[config.mk]
export PLATFORM = asap7
export DESIGN_NAME = pwm_duty_ctrl_flat
export DESIGN_NICKNAME = d
export VERILOG_FILES = /design/src/rtl/pwm_duty_ctrl_if.sv /design/src/rtl/pwm_duty_ctrl.sv /design/src/flat_wrapper.sv
export SDC_FILE = /design/constraint.sdc
export NUM_CORES = 1
export LEC_CHECK = 0
export ABC_CLOCK_PERIOD_IN_PS = 370
export BUFFER_PORTS_ARGS = -buffer_cell BUFx2_ASAP7_75t_R
export CAP_MARGIN = 40
export CELL_PAD_IN_SITES_DETAIL_PLACEMENT = 0
export CELL_PAD_IN_SITES_GLOBAL_PLACEMENT = 2
export CORE_AREA = 2 2 14.8 15
export CORNER = BC
export CTS_BUF_LIST = BUFx16f_ASAP7_75t_R
export DETAILED_ROUTE_END_ITERATION = 8
export DIE_AREA = 0 0 16.8 17
export HOLD_SLACK_MARGIN = 15.0
export PLACE_DENSITY = 0.89
export SLEW_MARGIN = 20
export SYNTH_ARGS = -nofsm -noshare
export SYNTH_HDL_FRONTEND = slang
export SYNTH_SLANG_ARGS = --single-unit
[constraint.sdc]
# times in ps, capacitances in fF
create_clock -name clk -period 370 [get_ports clk]
set_input_delay 37 -clock clk [delete_from_list [all_inputs] [get_ports clk]]
set_output_delay 37 -clock clk [all_outputs]
set_load 0.5 [all_outputs]
[src/rtl/pwm_duty_ctrl_if.sv]
// Signal bundle between the encoder/button/PWM side and the duty-cycle controller.
// master = board/PWM side driving the raw inputs, slave = pwm_duty_ctrl.
interface pwm_duty_ctrl_if #(
    parameter int CH = 4,
    parameter int DW = 8
);
    localparam int SW = (CH > 1) ? $clog2(CH) : 1;

    logic              enc_a;
    logic              enc_b;
    logic              btn;
    logic              frame_start;
    logic [CH*DW-1:0]  duty;
    logic [SW-1:0]     sel;
    logic              update;

    modport master (
        output enc_a, enc_b, btn, frame_start,
        input  duty, sel, update
    );

    modport slave (
        input  enc_a, enc_b, btn, frame_start,
        output duty, sel, update
    );
endinterface

[src/rtl/pwm_duty_ctrl.sv]
// Rotary-encoder duty controller: quadrature decode, debounced channel select, per-channel
// working duties copied to the PWM shadow bus on frame boundaries. PWM_CTRL_WRAP_EN selects wrapping steps.
module pwm_duty_ctrl #(
    parameter int               CH        = 4,
    parameter int               DW        = 8,
    parameter int               STEP      = 8,
    parameter int               DEB_CYC   = 16,
    parameter logic [CH*DW-1:0] INIT_DUTY = 32'hCC99_6633
) (
    input  logic                clk,
    input  logic                rst,
    pwm_duty_ctrl_if.slave      bus
);
    localparam int SW    = (CH > 1) ? $clog2(CH) : 1;
    localparam int CNT_W = (DEB_CYC > 1) ? $clog2(DEB_CYC) : 1;

    logic [2:0]        s1_reg, s2_reg;
    logic [1:0]        prev_ab_reg;
    logic signed [2:0] acc_reg, acc_next;
    logic              inc_reg, dec_reg, inc_next, dec_next;
    logic              btn_last_reg, btn_acc_reg, btn_acc_next;
    logic [CNT_W-1:0]  deb_cnt_reg, deb_cnt_next;
    logic [SW-1:0]     sel_reg, sel_next;
    logic              pending_reg, pending_next;
    logic              update_reg;

    logic [1:0]        ab_cur, idx_diff;
    logic              btn_sync, stable, press, reload, wr_en;
    logic signed [3:0] delta, acc_sum;
    logic [DW-1:0]     cur_w, new_w;
    logic [DW:0]       sum_ext, dif_ext;
    logic [DW-1:0]     w_vec [CH];

    // Gray position of an AB pair along the forward sequence 00-01-11-10.
    function automatic logic [1:0] ab_to_idx(input logic [1:0] ab);
        case (ab)
            2'b00:   ab_to_idx = 2'd0;
            2'b01:   ab_to_idx = 2'd1;
            2'b11:   ab_to_idx = 2'd2;
            default: ab_to_idx = 2'd3;
        endcase
    endfunction

    assign ab_cur   = s2_reg[2:1];
    assign btn_sync = s2_reg[0];

    always_comb begin
        idx_diff = ab_to_idx(ab_cur) - ab_to_idx(prev_ab_reg);
        delta    = 4'sd0;
        if (idx_diff == 2'd1)
            delta = 4'sd1;
        else if (idx_diff == 2'd3)
            delta = -4'sd1;
        acc_sum  = $signed({acc_reg[2], acc_reg}) + delta;
        inc_next = (acc_sum == 4'sd4);
        dec_next = (acc_sum == -4'sd4);
        acc_next = (inc_next || dec_next) ? 3'sd0 : acc_sum[2:0];
    end

    // A level is accepted once it has been seen unchanged for DEB_CYC consecutive samples.
    always_comb begin
        stable       = (btn_sync == btn_last_reg);
        deb_cnt_next = deb_cnt_reg;
        btn_acc_next = btn_acc_reg;
        if (!stable)
            deb_cnt_next = '0;
        else if (deb_cnt_reg == CNT_W'(DEB_CYC - 1))
            btn_acc_next = btn_sync;
        else
            deb_cnt_next = deb_cnt_reg + 1'b1;
        press    = btn_acc_next & ~btn_acc_reg;
        sel_next = sel_reg;
        if (press)
            sel_next = (sel_reg == SW'(CH - 1)) ? '0 : sel_reg + 1'b1;
    end

    always_comb begin
        cur_w   = w_vec[sel_reg];
        sum_ext = {1'b0, cur_w} + (DW+1)'(STEP);
        dif_ext = {1'b0, cur_w} - (DW+1)'(STEP);
`ifdef PWM_CTRL_WRAP_EN
        new_w = inc_reg ? sum_ext[DW-1:0] : dif_ext[DW-1:0];
        wr_en = inc_reg | dec_reg;
`else
        if (inc_reg)
            new_w = sum_ext[DW] ? {DW{1'b1}} : sum_ext[DW-1:0];
        else
            new_w = dif_ext[DW] ? {DW{1'b0}} : dif_ext[DW-1:0];
        // A step pinned at a rail is not a write, so it must not request a reload.
        wr_en = (inc_reg | dec_reg) && (new_w != cur_w);
`endif
        reload       = bus.frame_start && pending_reg;
        pending_next = wr_en ? 1'b1 : (bus.frame_start ? 1'b0 : pending_reg);
    end

    always_ff @(posedge clk) begin
        if (rst) begin
            s1_reg       <= '0;
            s2_reg       <= '0;
            prev_ab_reg  <= '0;
            acc_reg      <= '0;
            inc_reg      <= 1'b0;
            dec_reg      <= 1'b0;
            btn_last_reg <= 1'b0;
            deb_cnt_reg  <= '0;
            btn_acc_reg  <= 1'b0;
            sel_reg      <= '0;
            pending_reg  <= 1'b0;
            update_reg   <= 1'b0;
        end else begin
            s1_reg       <= {bus.enc_a, bus.enc_b, bus.btn};
            s2_reg       <= s1_reg;
            prev_ab_reg  <= ab_cur;
            acc_reg      <= acc_next;
            inc_reg      <= inc_next;
            dec_reg      <= dec_next;
            btn_last_reg <= btn_sync;
            deb_cnt_reg  <= deb_cnt_next;
            btn_acc_reg  <= btn_acc_next;
            sel_reg      <= sel_next;
            pending_reg  <= pending_next;
            update_reg   <= reload;
        end
    end

    genvar gi;
    generate
        for (gi = 0; gi < CH; gi++) begin : g_ch
            logic [DW-1:0] w_reg;
            logic [DW-1:0] shadow_reg;

            // Shadow samples the pre-step working value when a write and a reload coincide.
            always_ff @(posedge clk) begin
                if (rst) begin
                    w_reg      <= INIT_DUTY[gi*DW +: DW];
                    shadow_reg <= INIT_DUTY[gi*DW +: DW];
                end else begin
                    if (wr_en && (sel_reg == SW'(gi)))
                        w_reg <= new_w;
                    if (reload)
                        shadow_reg <= w_reg;
                end
            end

            assign w_vec[gi]                = w_reg;
            assign bus.duty[gi*DW +: DW]    = shadow_reg;
        end
    endgenerate

    assign bus.sel    = sel_reg;
    assign bus.update = update_reg;
endmodule
[src/flat_wrapper.sv]
// flat-port wrapper written by rule: the top's interface ports become plain ports
module pwm_duty_ctrl_flat 
#(
    parameter int               CH        = 4,
    parameter int               DW        = 8,
    parameter int               STEP      = 8,
    parameter int               DEB_CYC   = 16,
    parameter logic [CH*DW-1:0] INIT_DUTY = 32'hCC99_6633
)
  (clk, rst, bus_enc_a, bus_enc_b, bus_btn, bus_frame_start, bus_duty, bus_sel, bus_update);
  pwm_duty_ctrl_if #(.CH(CH), .DW(DW)) bus_i ();
  input  logic clk;
  input  logic rst;
  input wire logic [$bits(bus_i.enc_a)-1:0] bus_enc_a;
  input wire logic [$bits(bus_i.enc_b)-1:0] bus_enc_b;
  input wire logic [$bits(bus_i.btn)-1:0] bus_btn;
  input wire logic [$bits(bus_i.frame_start)-1:0] bus_frame_start;
  output wire logic [$bits(bus_i.duty)-1:0] bus_duty;
  output wire logic [$bits(bus_i.sel)-1:0] bus_sel;
  output wire logic [$bits(bus_i.update)-1:0] bus_update;
  assign bus_i.enc_a = bus_enc_a;
  assign bus_i.enc_b = bus_enc_b;
  assign bus_i.btn = bus_btn;
  assign bus_i.frame_start = bus_frame_start;
  assign bus_duty = bus_i.duty;
  assign bus_sel = bus_i.sel;
  assign bus_update = bus_i.update;
  pwm_duty_ctrl #(.CH(CH), .DW(DW), .STEP(STEP), .DEB_CYC(DEB_CYC), .INIT_DUTY(INIT_DUTY)) u_core (.clk(clk), .rst(rst), .bus(bus_i));
endmodule
# Word-level counts from Yosys, hierarchy flattened
# Index checks and enable logic that the tools add are counted.
totals:
  out_inout_bits: 35
  ff_bits: 87
  in_bits: 6
classes:
  n_mux: 15
  magnitude_cmp: 1
  reduce_logical: 13
  n_bitwise: 5
  n_addsub: 6
  n_eq_ne: 14
op_table:
  columns: ["cell", "count"]
  rows:
  - ["$mux W8", 5]
  - ["$bmux W8 S2", 1]
  - ["$pmux W2 S3", 2]
  - ["$eq A2 B2 Y1 const B", 5]
  - ["$add A8 B4 Y9 const B", 1]
  - ["$sub A8 B4 Y9 const B", 1]
  - ["$eq A2 B1 Y1 const B", 4]
  - ["$eq A4 B4 Y1 const B", 2]
  - ["$mux W4", 2]
  - ["$ne A8 B8 Y1", 1]
  - ["$logic_and A1 B1 Y1", 6]
  - ["$logic_not A2 Y1", 3]
  - ["$add A3 B4 Y4", 1]
  - ["$add A4 B1 Y4 const B", 1]
  - ["$eq A4 B3 Y1 const B", 1]
  - ["$mux W1", 4]
  - ["$reduce_or A2 Y1", 2]
  - ["$ge A3 B3 Y1 const B", 1]
  - ["$not A2 Y3", 1]
  - ["$add A2 B1 Y2 const B", 1]
  - ["$mux W2", 1]
  - ["$not A1 Y1", 2]
  - ["$reduce_bool A2 Y1", 1]
  - ["$sub A2 B2 Y2", 1]
  - ["4 further kinds", 4]

# Longest topological paths before layout
# Gate-level depths: netlist (run 1).
logic_depth:
  ltp_word: 10
  ltp_mapped: 11
  depth_no_buf: 9

# Worst setup path after synthesis (run 1)
# No wires, ideal clock.
synth_path:
  path_type: "reg-to-reg"
  start: "register u_core.sel_reg[1], in the netlist u_core.bus.sel[1]"
  end: "register u_core.g_ch[3].w_reg[0]"
  slack_ps: 102.8
  synth_period_minus_slack_ps: 267.2
  path_buffers: 3
  t_arrival_ps: 252.0
  required_ps: 354.8
  path_stages_with_launch: 11
  cell_sequence: "DFFHQNx1 -> BUFx3 -> NAND2x1 -> OA211x2 -> AO21x1 -> OR4x1 -> BUFx2 -> OA211x2 -> BUFx6f -> NAND2x1 -> OA211x2"
synth_via:
  elab_chain_cells: 10
  elab_cells_between_ends: 13
  cone_classes: "add/sub: 2; eq/ne: 2; mux: 6; bitwise: 1; reduce/logical: 2"
synth_lines:
  columns: ["item", "line_no", "text"]
  rows:
  - ["start: declaration", "pwm_duty_ctrl.sv:23", "logic [SW-1:0] sel_reg, sel_next;"]
  - ["start signal: assignment", "pwm_duty_ctrl.sv:120", "sel_reg <= sel_next;"]
  - ["$not A2 Y3 (not written as such)", "pwm_duty_ctrl.sv:78", "cur_w = w_vec[sel_reg];"]
  - ["$bmux W8 S2", "pwm_duty_ctrl.sv:78", null]
  - ["$mux W8 (not written as such) (2 in a row)", "pwm_duty_ctrl.sv:78", null]
  - ["$sub A8 B4 Y9 or $add A8 B4 Y9 (tied branches)", "pwm_duty_ctrl.sv:80, pwm_duty_ctrl.sv:79", null]
  - ["$mux W8 (on tied branches)", "pwm_duty_ctrl.sv:88, pwm_duty_ctrl.sv:86", null]
  - ["$mux W8", "pwm_duty_ctrl.sv:85", "if (inc_reg)"]
  - ["$ne A8 B8 Y1", "pwm_duty_ctrl.sv:90", "wr_en = (inc_reg | dec_reg) && (new_w != cur_w);"]
  - ["$logic_and A1 B1 Y1", "pwm_duty_ctrl.sv:90", null]
  - ["$logic_and A1 B1 Y1", "pwm_duty_ctrl.sv:138", "if (wr_en && (sel_reg == SW'(gi)))"]
  - ["end signal: assignment", "pwm_duty_ctrl.sv:135", "w_reg <= INIT_DUTY[gi*DW +: DW];"]
  - ["end signal: assignment", "pwm_duty_ctrl.sv:139", "w_reg <= new_w;"]
  - ["end: declaration", "pwm_duty_ctrl.sv:129", "logic [DW-1:0] w_reg;"]
# Several ways; a longest one is shown, not always the timed one. The select of a mux whose other input is x is not followed.
# A chain may end at the register's enable or synchronous reset.

# Worst setup path after layout (run 1)
layout_path:
  start: "register u_core.sel_reg[1], in the netlist u_core.bus.sel[1]"
  end: "register u_core.g_ch[2].w_reg[6]"
layout_via:
  elab_chain_cells: 10
  elab_cells_between_ends: 13
  cone_classes: "add/sub: 2; eq/ne: 2; mux: 6; bitwise: 1; reduce/logical: 2"
layout_lines:
  columns: ["item", "line_no"]
  rows:
  - ["$not A2 Y3 (not written as such)", "pwm_duty_ctrl.sv:78"]
  - ["$bmux W8 S2", "pwm_duty_ctrl.sv:78"]
  - ["$mux W8 (not written as such) (2 in a row)", "pwm_duty_ctrl.sv:78"]
  - ["$sub A8 B4 Y9 or $add A8 B4 Y9 (tied branches)", "pwm_duty_ctrl.sv:80, pwm_duty_ctrl.sv:79"]
  - ["$mux W8 (on tied branches)", "pwm_duty_ctrl.sv:88, pwm_duty_ctrl.sv:86"]
  - ["$mux W8", "pwm_duty_ctrl.sv:85"]
  - ["$ne A8 B8 Y1", "pwm_duty_ctrl.sv:90"]
  - ["$logic_and A1 B1 Y1", "pwm_duty_ctrl.sv:90"]
  - ["$logic_and A1 B1 Y1", "pwm_duty_ctrl.sv:138"]
  - ["end signal: assignment", "pwm_duty_ctrl.sv:135"]
  - ["end signal: assignment", "pwm_duty_ctrl.sv:139"]
  - ["end: declaration", "pwm_duty_ctrl.sv:129"]
# Several ways; a longest one is shown, not always the timed one. The select of a mux whose other input is x is not followed.

==> metrics, run 1 <==
Post-route DRC 0; timing-limited maximum frequency roughly 3.2 GHz; uppermost metal layer occupied by signal nets M5; clock edge transition at the registers on the reported setup and hold paths just under 10 ps; area share of the largest cell type after synthesis 0.3956; xor/xnor cell area share of the yosys netlist 0.01751; # Max-Cap Violations 0; number of stages on the worst hold path 3; Yosys cell types 39; largest fanout on the critical path 30; post-synthesis share of cell area spent on and, or, nand and nor gates 0.1612; M2 wire length approximately 540 µm; clk buf depth 2; Mapped Area 64.12 µm²; required time at the worst-slack endpoint approximately 400 ps; drt wl/cell approximately 2 µm; count of clock tree sinks 87; Via Count approximately 4300; flip-flop and latch count after synthesis 87; worst hold path type input port to flip-flop; Filler cells just over 800; dominant cell type by area after synthesis DFFHQNx1; number of port buffers 40; final critical-path required period 317.0 ps; number of antenna-violating nets in the routed design 0; diode count 0; main combinational cell family by area after synthesis compound AO/OA/AOI/OAI gates; most repeated cell in the gate-level netlist after synthesis AO21x1; post-synthesis instance total 497; setup clock skew after layout about 3.2 ps; data arrival time at the worst-slack endpoint between 300 and 400 ps; Setup-failing EPs final 0; length in cells of the worst reg-to-reg path 9; number of CTS-inserted buffers 9; final net count 531; FFs w/ async S/R, synth 0; setup fix buffers added after clock tree synthesis 0; violation count after the first detailed-routing iteration approximately 140; post-DR vias/cell ~7.0; hold buffer count at cts 3; mean instance size in the synthesized netlist around 0.13 µm²; power per cell area about 13000 mW/mm²; final period utilization 0.8568; leakage power of the design about 48 nW; # resized after CTS 0; Boundary Pins between 40 and 50; Worst-Margin Slew 110.1 ps; maximum level of the CTS H-tree 3; later-pin clock latency in the skew report slightly below 40 ps; synth-to-layout area growth 11.30%; primary flip-flop cell chosen by synthesis mapping DFFHQNx1; adder-cell share of the synthesized area 0.006367; Total GRT Usage 0.05620; minimum setup slack after placement 61.08 ps; number of max-slew violations in the final report 0; crit start category flip-flop; clock root buffer master BUFx16f; final weighted congestion of routability-driven global placement just under 0.6; starting utilization of the core area 0.3965; number of core rows 47; fraction of final layout cells with drive strength greater than 1 0.2992; worst rel slew slack 0.6560; Total Die Area ~290 µm²; Worst Setup End Kind flip-flop; kind of critical path flip-flop to flip-flop; TritonCTS clock tree built; Setup TNS 0 ps; Max IR drop VDD 0.004072 V; pin count of the biggest net entering global routing between 40 and 50; CORE AREA between 150 and 200 µm²; commonest cells in the synthesized netlist 92 x AO21x1, 87 x DFFHQNx1, 64 x INVx1, 39 x OA211x2, 37 x NAND2x1; RSZ-0062 raised after global routing no; top post-synthesis cells by area DFFHQNx1 40%, AO21x1 13%, OA211x2 7.1%; die width 16.80 µm; run status finished clean; number of warnings issued by yosys 1; detailed-routed wire length on M4 around 95 µm; vias in the first global route between 4000 and 5000; post-layout power 0.0009047 W; sum of M3 wire segment lengths after detailed routing between 600 and 700 µm; Die Span Y 17 µm; total routed wirelength 1279 µm; global-route wire length before repair slightly above 2000 µm; remaining global-route overflow 0; share of synthesized area occupied by flip-flops and latches 0.3956; net count after synthesis 505; Final WS setup 52.97 ps; complex-gate fraction of the synthesized area 0.3265; half-perimeter wire length after placement around 950 µm; final hold violation count 0; DR pass1 iterations 4
## layout by cell type, fill, tap and decap left out, types with 4 or more instances in the layout
cell type and count:
AO21x1 92, OR2x2 5, OAI21x1 16, OR3x1 11, INVx2 5, OR4x1 5, BUFx2 43, INVx1 64
AND2x2 17, OA211x2 39, NOR2x1 15, DFFHQNx1 87, BUFx16f 10, AO211x2 8, AND3x1 11, BUFx3 4
XOR2x2 4, NAND2x1 37, AOI211x1 9, OA21x2 13
## metrics by stage
step                      area, µm²  hold WS, ps    util  instances
after floorplan               64.12        32.84       -        497
after global placement        67.29        33.11  0.4161        602
after detailed placement      67.52        33.37  0.4175        603
after CTS                     71.37        18.09  0.4413        622
after global routing          71.37        19.87  0.4413        622
final                         71.37        22.06  0.4413        622
## worst paths after layout
path	slack (ps)	startpoint	end
setup / recovery	53	u_core.bus.sel[1]	u_core.g_ch[2].w_reg[6]
hold / removal	22	bus_enc_a	u_core.s1_reg[2]
setup reg to reg	53	u_core.bus.sel[1]	u_core.g_ch[2].w_reg[6]
hold reg to reg	33	u_core.s1_reg[2]	u_core.s2_reg[2]
## per-layer routing
layer | global-route usage | vias up
M2 | 0.1295 | 2369
M1 | - | 1755
M7 | 0 | -
M5 | 0.01733 | 0
M6 | 0 | 0
M4 | 0.01632 | 35
M3 | 0.1096 | 190
## power breakdown
group	leakage, nW	internal [W]	switching (W)	total (W)
Clock	3.54	0.000252	0.000155	0.000407
Combinational	31.7	0.0000515	0.0000608	0.000112
Sequential	13.0	0.000377	0.00000891	0.000386
Total	48.2	0.000680	0.000224	0.000905
## area by class of cell
| cell class | count | area, µm² | area share |
|---|---|---|---|
| clock buffers | 10 | 3.208 | 0.04494 |
| clock inverters | 6 | 0.4228 | 0.005924 |
| inverters | 66 | 2.960 | 0.04147 |
| multi-input cells | 310 | 32.81 | 0.4597 |
| flip-flops and latches | 87 | 25.37 | 0.3555 |
| well taps | 94 | 2.741 | 0.03841 |
| repair buffers | 49 | 3.864 | 0.05414 |
## worst max-delay path: stages (launching register included)
cell and delay [ps]:
DFFHQNx1 40, BUFx3 32, AND2x2 28, AO211x2 24, AOI221x1 22, AND4x2 39
NAND2x1 32, BUFx6f 29, NAND2x1 20, OA211x2 23
## cell families after synthesis
logic type	count (synthesis)
fa+ha+maj	2
buf+inv	100
simple gates	112
compound gates	189
flops	87
xor+xnor	7
(Power assumes the default switching activity.)
==> run 2, diff against run 1 <==
--- a/config.mk
+++ b/config.mk
@@ -5,18 +5,19 @@
 export SDC_FILE = /design/constraint.sdc
 export NUM_CORES = 1
 export LEC_CHECK = 0
+export ABC_AREA = 1
 export ABC_CLOCK_PERIOD_IN_PS = 370
 export BUFFER_PORTS_ARGS = -buffer_cell BUFx2_ASAP7_75t_R
 export CAP_MARGIN = 40
 export CELL_PAD_IN_SITES_DETAIL_PLACEMENT = 0
 export CELL_PAD_IN_SITES_GLOBAL_PLACEMENT = 2
-export CORE_AREA = 2 2 14.8 15
+export CORE_AREA = 2 2 15.4 15.6
 export CORNER = BC
 export CTS_BUF_LIST = BUFx16f_ASAP7_75t_R
 export DETAILED_ROUTE_END_ITERATION = 8
-export DIE_AREA = 0 0 16.8 17
+export DIE_AREA = 0 0 17.4 17.6
 export HOLD_SLACK_MARGIN = 15.0
-export PLACE_DENSITY = 0.89
+export PLACE_DENSITY = 0.9
 export SLEW_MARGIN = 20
 export SYNTH_ARGS = -nofsm -noshare
 export SYNTH_HDL_FRONTEND = slang
==> constraint.sdc (replaced) <==
# times in ps, capacitances in fF
create_clock -name clk -period 370 [get_ports clk]
set_input_delay 55.5 -clock clk [delete_from_list [all_inputs] [get_ports clk]]
set_output_delay 55.5 -clock clk [all_outputs]
set_load 0.5 [all_outputs]
==> run 2 against run 1 <==
Effect of this change:
- first-iteration DRC count fell by 52%
- clock power fell by 8.1%
- core utilization rose by 0.41 points
- synthesized cell count rose by 10%
- routed wire length fell by 0.63%
- critical endpoint is now u_core.g_ch[1].w_reg[5]
- largest power group is now sequential cells
- highest routed layer unchanged
==> metrics, run 2 <==
Seq pwr share 0.423 (-0.004); run status finished clean; Psw 0.0002630 W (+17%); number of port buffers 40 (unchanged); FFs w/ async S/R, synth 0 (unchanged); post-layout utilization of the core 0.4454 (+0.004118); M2 capacity usage during global routing 0.1157 (-0.01382); number of CTS-inserted buffers 9 (unchanged); Worst Setup End Kind flip-flop; leakage power of the design 52.89 nW (+9.7%); worst rel slew slack 0.6055 (-0.05049); kind of critical path flip-flop to flip-flop; total routed wirelength 1271 µm (-0.63%); highest-count cells in the layout ignoring fill and taps 98 x INVx1, 87 x DFFHQNx1, 62 x OAI21x1; power per cell area 11910 mW/mm² (-6.1%); M3 layer usage reported by global route 0.1050 (-0.004619); net count after synthesis 556 (+10%); final weighted congestion of routability-driven global placement 0.5657 (-2.0%); crit start category flip-flop; primary flip-flop cell chosen by synthesis mapping DFFHQNx1; required time at the worst-slack endpoint 394 ps (-5 ps); Max IR drop VDD 0.003193 V (-22%); TritonCTS clock tree built; hold buffer count at cts 0 (-3); remaining global-route overflow 0 (unchanged); DR pass1 iterations 4 (unchanged); most frequent standard cell in the layout excluding fill and tap cells INVx1; number of antenna-violating nets in the routed design 0 (unchanged); main combinational cell family by area after synthesis simple AND/OR/NAND/NOR gates; number of max-slew violations in the final report 0 (unchanged); most repeated cell in the gate-level netlist after synthesis INVx1; timing-limited maximum frequency 2.957 GHz (-6.2%); die width 17.40 µm (+3.6%); post-route standard cell area excluding fillers 78.60 µm² (+10%); violation count after the first detailed-routing iteration 68 (-52%); maximum level of the CTS H-tree 3 (unchanged); GRT busiest layer M2; Setup TNS 0 ps (unchanged); global-route wire length before repair 2037 µm (-1.4%); # resized after CTS 0 (unchanged); post-synthesis share of cell area spent on and, or, nand and nor gates 0.2612 (+0.09998); Cell Int Power 0.0006730 W (-1.1%); setup fix buffers added after clock tree synthesis 0 (unchanged); Total GRT Usage 0.05188 (-0.004326); setup clock skew after layout 3.527 ps (+0.3076 ps); fraction of M4 tracks used by global routing 0.01557 (-0.0007585); Clock power frac 0.400 (-0.049); clk buf depth 2 (unchanged); count of clock tree sinks 87 (unchanged); combinational cell fraction of total power 0.177 (+0.053); diode count 0 (unchanged); final hold violation count 0 (unchanged); Via Count 4385 (+0.83%); drt wl/cell 1.869 µm (-9.1%); xor/xnor cell area share of the yosys netlist 0.02217 (+0.004661); Sw Ratio 0.2810 (+0.03301); post-DR vias/cell 6.449 (-7.8%); pin count of the biggest net entering global routing 65 (+55%); final critical-path required period 338.1 ps (+21.11 ps); Post-Place Cell Area 75.33 µm² (+12%); # Max-Cap Violations 0 (unchanged); number of core rows 49 (+4.3%); mean instance size in the synthesized netlist 0.1320 µm² (+2.3%); share of synthesized area occupied by flip-flops and latches 0.3507 (-0.04497); Boundary Pins 41 (unchanged); commonest cells in the synthesized netlist 97 x INVx1, 87 x DFFHQNx1, 62 x OAI21x1, 49 x NAND3x1, 41 x NAND2x1; worst hold path type input port to flip-flop; clock root buffer master BUFx16f; Mapped Area 72.35 µm² (+13%); RSZ-0062 raised after global routing no; largest fanout on the critical path 33 (+10%); starting utilization of the core area 0.4100 (+0.01348); data arrival time at the worst-slack endpoint 362 ps (+16 ps); complex-gate fraction of the synthesized area 0.2416 (-0.08488); Yosys cell types 30 (-23%); half-perimeter wire length after placement 974.7 µm (+2.3%); flip-flop and latch count after synthesis 87 (unchanged); top post-synthesis cells by area DFFHQNx1 35%, NAND3x1 11%, OAI21x1 10%; Post-route DRC 0 (unchanged); CORE AREA 176.5 µm² (+9.1%); synth-to-layout area growth 8.646%; vias in the first global route 4084 (+1.6%); number of warnings issued by yosys 1 (unchanged); post-synthesis instance total 548 (+10%); later-pin clock latency in the skew report 39 ps (about the same); area share of the largest cell type after synthesis 0.3507 (-0.04497); final net count 586 (+10%); Worst-Margin Slew 126.2 ps (+16.16 ps); clock edge transition at the registers on the reported setup and hold paths 10 ps (about the same); dominant cell type by area after synthesis DFFHQNx1; final period utilization 0.9139 (+0.05705); adder-cell share of the synthesized area 0.005643 (-0.0007236); fraction of final layout cells with drive strength greater than 1 0.2405 (-0.05869); Total Die Area 306.2 µm² (+7.2%); Die Span Y 17.60 µm (+3.5%); Setup-failing EPs final 0 (unchanged)
## run 2: cell types whose count changed after synthesis, moves of 8 or more
cell      before  now
OR3x1         11    0
OA211x2       39   19
NOR2x2         0    9
AND3x1        11    3
NOR2x1        15   34
INVx1         64   97
OAI21x1       16   62
AO211x2        8    0
AO21x1        92   27
AOI211x1       9    0
NAND3x1        3   49
AND2x2        17    9
AOI21x1        2   29
## run 2: routing by layer
layer,share of wire,routed length (µm),vias to the layer above
M7,0,0,-
M2,0.42,536,2394
M1,-,-,1806
M3,0.50,630,147
M4,0.057,72,38
M6,0,0,0
M5,0.025,32,0
## run 2: path summary, 6_finish.rpt
check	from	endpoint	slack [ps]	cells past startpoint
min reg2reg	u_core.s1_reg[2]	u_core.s2_reg[2]	33	1
max reg2reg	u_core.bus.sel[0]	u_core.g_ch[1].w_reg[5]	32	14
max	u_core.bus.sel[0]	u_core.g_ch[1].w_reg[5]	32	14
min	bus_enc_b	u_core.s1_reg[1]	29	2
## run 2: cell type report
cell class / instances / area [µm²]
fill: 887 / 97.86
clock buffer: 9 / 2.887
tap: 98 / 2.858
clock inverter: 6 / 0.3791
multi-input combinational: 326 / 38.39
sequential: 87 / 25.37
timing repair buffer: 52 / 4.141
inverter: 102 / 4.578
## run 2: logic make-up (layout without fill, tap and decap cells)
family                     after synthesis  in the layout
and+or+nand+nor                        158            158
AOI/OAI and AO/OA                      156            156
buffers and inverters                  135            169
DFF                                     87             87
xor gates and xnor gates                10             10
adders and majority gates                2              2
## run 2: critical path, cell delays in order, from the launching register on
cell      delay (ps)
DFFHQNx1          59
INVx4             27
NOR2x2            28
AOI22x1           25
NAND2x2           17
NAND2x2           16
INVx2             13
AOI21x1           18
INVx2              8
OAI21x1            7
NOR2x1             9
AOI21x1           11
BUFx6f            23
NAND3x1           15
NAND3x1           13
## run 2: metrics by stage
stage | instances | hold WS (ps) | worst slack [ps] | power [W]
6_report | 680 | 28.54 | 31.86 | 0.0009361
5_1_grt | 680 | 27.28 | 27.07 | 0.0009592
4_1_cts | 680 | 26.73 | 48.21 | 0.0009427
3_5_place_dp | 665 | 33.08 | 52.56 | 0.0005730
3_3_place_gp | 665 | 32.98 | 57.56 | 0.0005713
2_1_floorplan | 548 | 32.71 | 100.8 | 0.0005632
## run 2: power by group through the flow
stage          clock network, W  registers (W)  logic (W)
2_1_floorplan                 0       0.000403   0.000160
3_3_place_gp                  0       0.000405   0.000166
5_1_grt                0.000389       0.000396   0.000174
4_1_cts                0.000379       0.000396   0.000167
6_report               0.000374       0.000396   0.000166
3_5_place_dp                  0       0.000406   0.000167
==> run 3, diff against run 2 <==
--- a/config.mk
+++ b/config.mk
@@ -6,18 +6,18 @@
 export NUM_CORES = 1
 export LEC_CHECK = 0
 export ABC_AREA = 1
-export ABC_CLOCK_PERIOD_IN_PS = 370
+export ABC_CLOCK_PERIOD_IN_PS = 430
 export BUFFER_PORTS_ARGS = -buffer_cell BUFx2_ASAP7_75t_R
 export CAP_MARGIN = 40
 export CELL_PAD_IN_SITES_DETAIL_PLACEMENT = 0
 export CELL_PAD_IN_SITES_GLOBAL_PLACEMENT = 2
-export CORE_AREA = 2 2 15.4 15.6
+export CORE_AREA = 2 2 15 15.2
 export CORNER = BC
 export CTS_BUF_LIST = BUFx16f_ASAP7_75t_R
 export DETAILED_ROUTE_END_ITERATION = 8
-export DIE_AREA = 0 0 17.4 17.6
+export DIE_AREA = 0 0 17 17.2
 export HOLD_SLACK_MARGIN = 15.0
-export PLACE_DENSITY = 0.9
+export PLACE_DENSITY = 0.94
 export SLEW_MARGIN = 20
 export SYNTH_ARGS = -nofsm -noshare
 export SYNTH_HDL_FRONTEND = slang
==> constraint.sdc (replaced) <==
# times in ps, capacitances in fF
create_clock -name clk -period 430 [get_ports clk]
set_input_delay 64.5 -clock clk [delete_from_list [all_inputs] [get_ports clk]]
set_output_delay 64.5 -clock clk [all_outputs]
set_load 0.5 [all_outputs]
==> run 3 against run 2 <==
Effect of this change:
- cell area grew 0.78%
- fmax shrank 5.2%
- routed wire length grew 0.47%
- first-iteration DRC count grew 81%
- worst setup slack gained 42 ps
- clock power shrank 1%
- total power shrank 8.7%
- register-to-register slack gained 42 ps
- sequential share of layout area shrank 0.25 points
- flip-flop and latch count is the same
- combinational power shrank 13%
- critical endpoint is now u_core.g_ch[0].w_reg[5]
- largest cell class unchanged
- highest routed layer unchanged
==> metrics, run 3 (same netlist as run 2, synthesis figures left out) <==
run status finished clean; total routed wirelength 1277 µm (+0.47%); minimum setup slack after placement 85.56 ps (+33.00 ps); Max IR drop VDD 0.002964 V (-7.2%); Die Span Y 17.20 µm (-2.3%); most frequent standard cell in the layout excluding fill and tap cells INVx1; Post-Place Cell Area 75.36 µm² (about the same); setup fix buffers added after clock tree synthesis 0 (unchanged); later-pin clock latency in the skew report 38 ps (about the same); data arrival time at the worst-slack endpoint 380 ps (+18 ps); number of max-slew violations in the final report 0 (unchanged); Boundary Pins 41 (unchanged); violation count after the first detailed-routing iteration 123 (+81%); final hold violation count 0 (unchanged); Post-route DRC 0 (unchanged); die width 17 µm (-2.3%); final period utilization 0.8293 (-0.08459); # resized after CTS 0 (unchanged); leakage power of the design 53.61 nW (+1.4%); half-perimeter wire length after placement 983.5 µm (+0.90%); number of port buffers 40 (unchanged); post-layout power 0.0008548 W (-8.7%); # Max-Cap Violations 0 (unchanged); number of CTS-inserted buffers 9 (unchanged); number of antenna-violating nets in the routed design 0 (unchanged); remaining global-route overflow 0 (unchanged); final net count 585 (-0.17%); diode count 0 (unchanged); post-DR vias/cell 6.518 (+1.1%); hold buffer count at cts 0 (unchanged); Worst Setup End Kind flip-flop; Setup-failing EPs final 0 (unchanged); clock edge transition at the registers on the reported setup and hold paths 10 ps (about the same); worst hold path type flip-flop to flip-flop; TritonCTS clock tree built; setup clock skew after layout 3.534 ps (+0.007300 ps); RSZ-0062 raised after global routing no; synth-to-layout area growth 9.492%; Worst-Margin Slew 128.7 ps (+2.409 ps); crit start category flip-flop; CORE AREA 167.3 µm² (-5.2%); global-route wire length before repair 2070 µm (+1.6%); worst rel slew slack 0.5980 (-0.007527); kind of critical path flip-flop to flip-flop; clock root buffer master BUFx16f; Setup TNS 0 ps (unchanged); pin count of the biggest net entering global routing 36 (-45%); Filler cells 851 (-4.1%); Total Die Area 292.4 µm² (-4.5%); number of core rows 48 (-2.0%); largest fanout on the critical path 28 (-15%); required time at the worst-slack endpoint 453 ps (+60 ps); count of clock tree sinks 87 (unchanged); final critical-path required period 356.6 ps (+18.46 ps); post-route standard cell area excluding fillers 79.21 µm² (+0.78%); starting utilization of the core area 0.4325 (+0.02255); vias in the first global route 4117 (+0.81%); clk buf depth 2 (unchanged); drt wl/cell 1.883 µm (+0.77%); DR pass1 iterations 4 (unchanged); Via Count 4419 (+0.78%); fraction of final layout cells with drive strength greater than 1 0.2405 (unchanged); final weighted congestion of routability-driven global placement 0.5981 (+5.7%); maximum level of the CTS H-tree 3 (unchanged); timing-limited maximum frequency 2.804 GHz (-5.2%); power per cell area 10790 mW/mm² (-9.4%); highest-count cells in the layout ignoring fill and taps 98 x INVx1, 87 x DFFHQNx1, 62 x OAI21x1; Final WS setup 73.40 ps (+41.54 ps); Total GRT Usage 0.05448 (+0.002605)
==> run 3: worst max-delay path, cell delays in order, from the launching register on <==
cell and delay [ps]:
DFFHQNx1 62, BUFx3 31, AND2x4 26, AOI22x1 19
NAND2x2 18, NAND2x2 15, INVx2 13, AOI21x1 19
INVx2 8, OAI21x1 7, NOR2x1 11, AOI21x1 30
BUFx6f 31, NAND3x1 14, NAND3x1 12
==> run 3: routing by layer <==
layer	routed length [µm]	vias to the layer above	GRT usage
M1	-	1805	-
M2	549	2424	0.1293
M3	631	160	0.1057
M4	74	30	0.01709
M5	22	0	0.01242
M6	0	0	0
M7	0	-	0
==> run 3: worst paths after layout <==
kind	end	start	cells after the start	slack (ps)
worst max register to register	u_core.g_ch[0].w_reg[5]	u_core.bus.sel[1]	14	73
worst max-delay path	u_core.g_ch[0].w_reg[5]	u_core.bus.sel[1]	14	73
worst min-delay path	u_core.s2_reg[0]	u_core.s1_reg[0]	1	32
worst min register to register	u_core.s2_reg[0]	u_core.s1_reg[0]	1	32
==> run 3: through the flow <==
| stage | hold slack (ps) | cells | utilization |
|---|---|---|---|
| after floorplan | 32.71 | 548 | - |
| after global placement | 32.98 | 661 | 0.4487 |
| after detailed placement | 33.27 | 662 | 0.4506 |
| after CTS | 32.37 | 678 | 0.4736 |
| after global routing | 32.41 | 678 | 0.4736 |
| final | 31.54 | 678 | 0.4736 |
==> run 3: area by class of cell <==
class / instances / area, µm² / area share
inverters: 102 / 4.578 / 0.05779
multi-input cells: 326 / 38.39 / 0.4846
flip-flops and latches: 87 / 25.37 / 0.3203
clock buffers: 11 / 3.528 / 0.04454
clock inverters: 5 / 0.3208 / 0.004049
well taps: 96 / 2.799 / 0.03534
repair buffers: 51 / 4.228 / 0.05338
==> run 3: power by group <==
part	switching [W]	internal, W	leakage (nW)
combinational	0.0000907	0.0000543	36.8
clock	0.000133	0.000236	3.78
sequential	0.00000955	0.000331	13.0
total	0.000233	0.000621	53.6
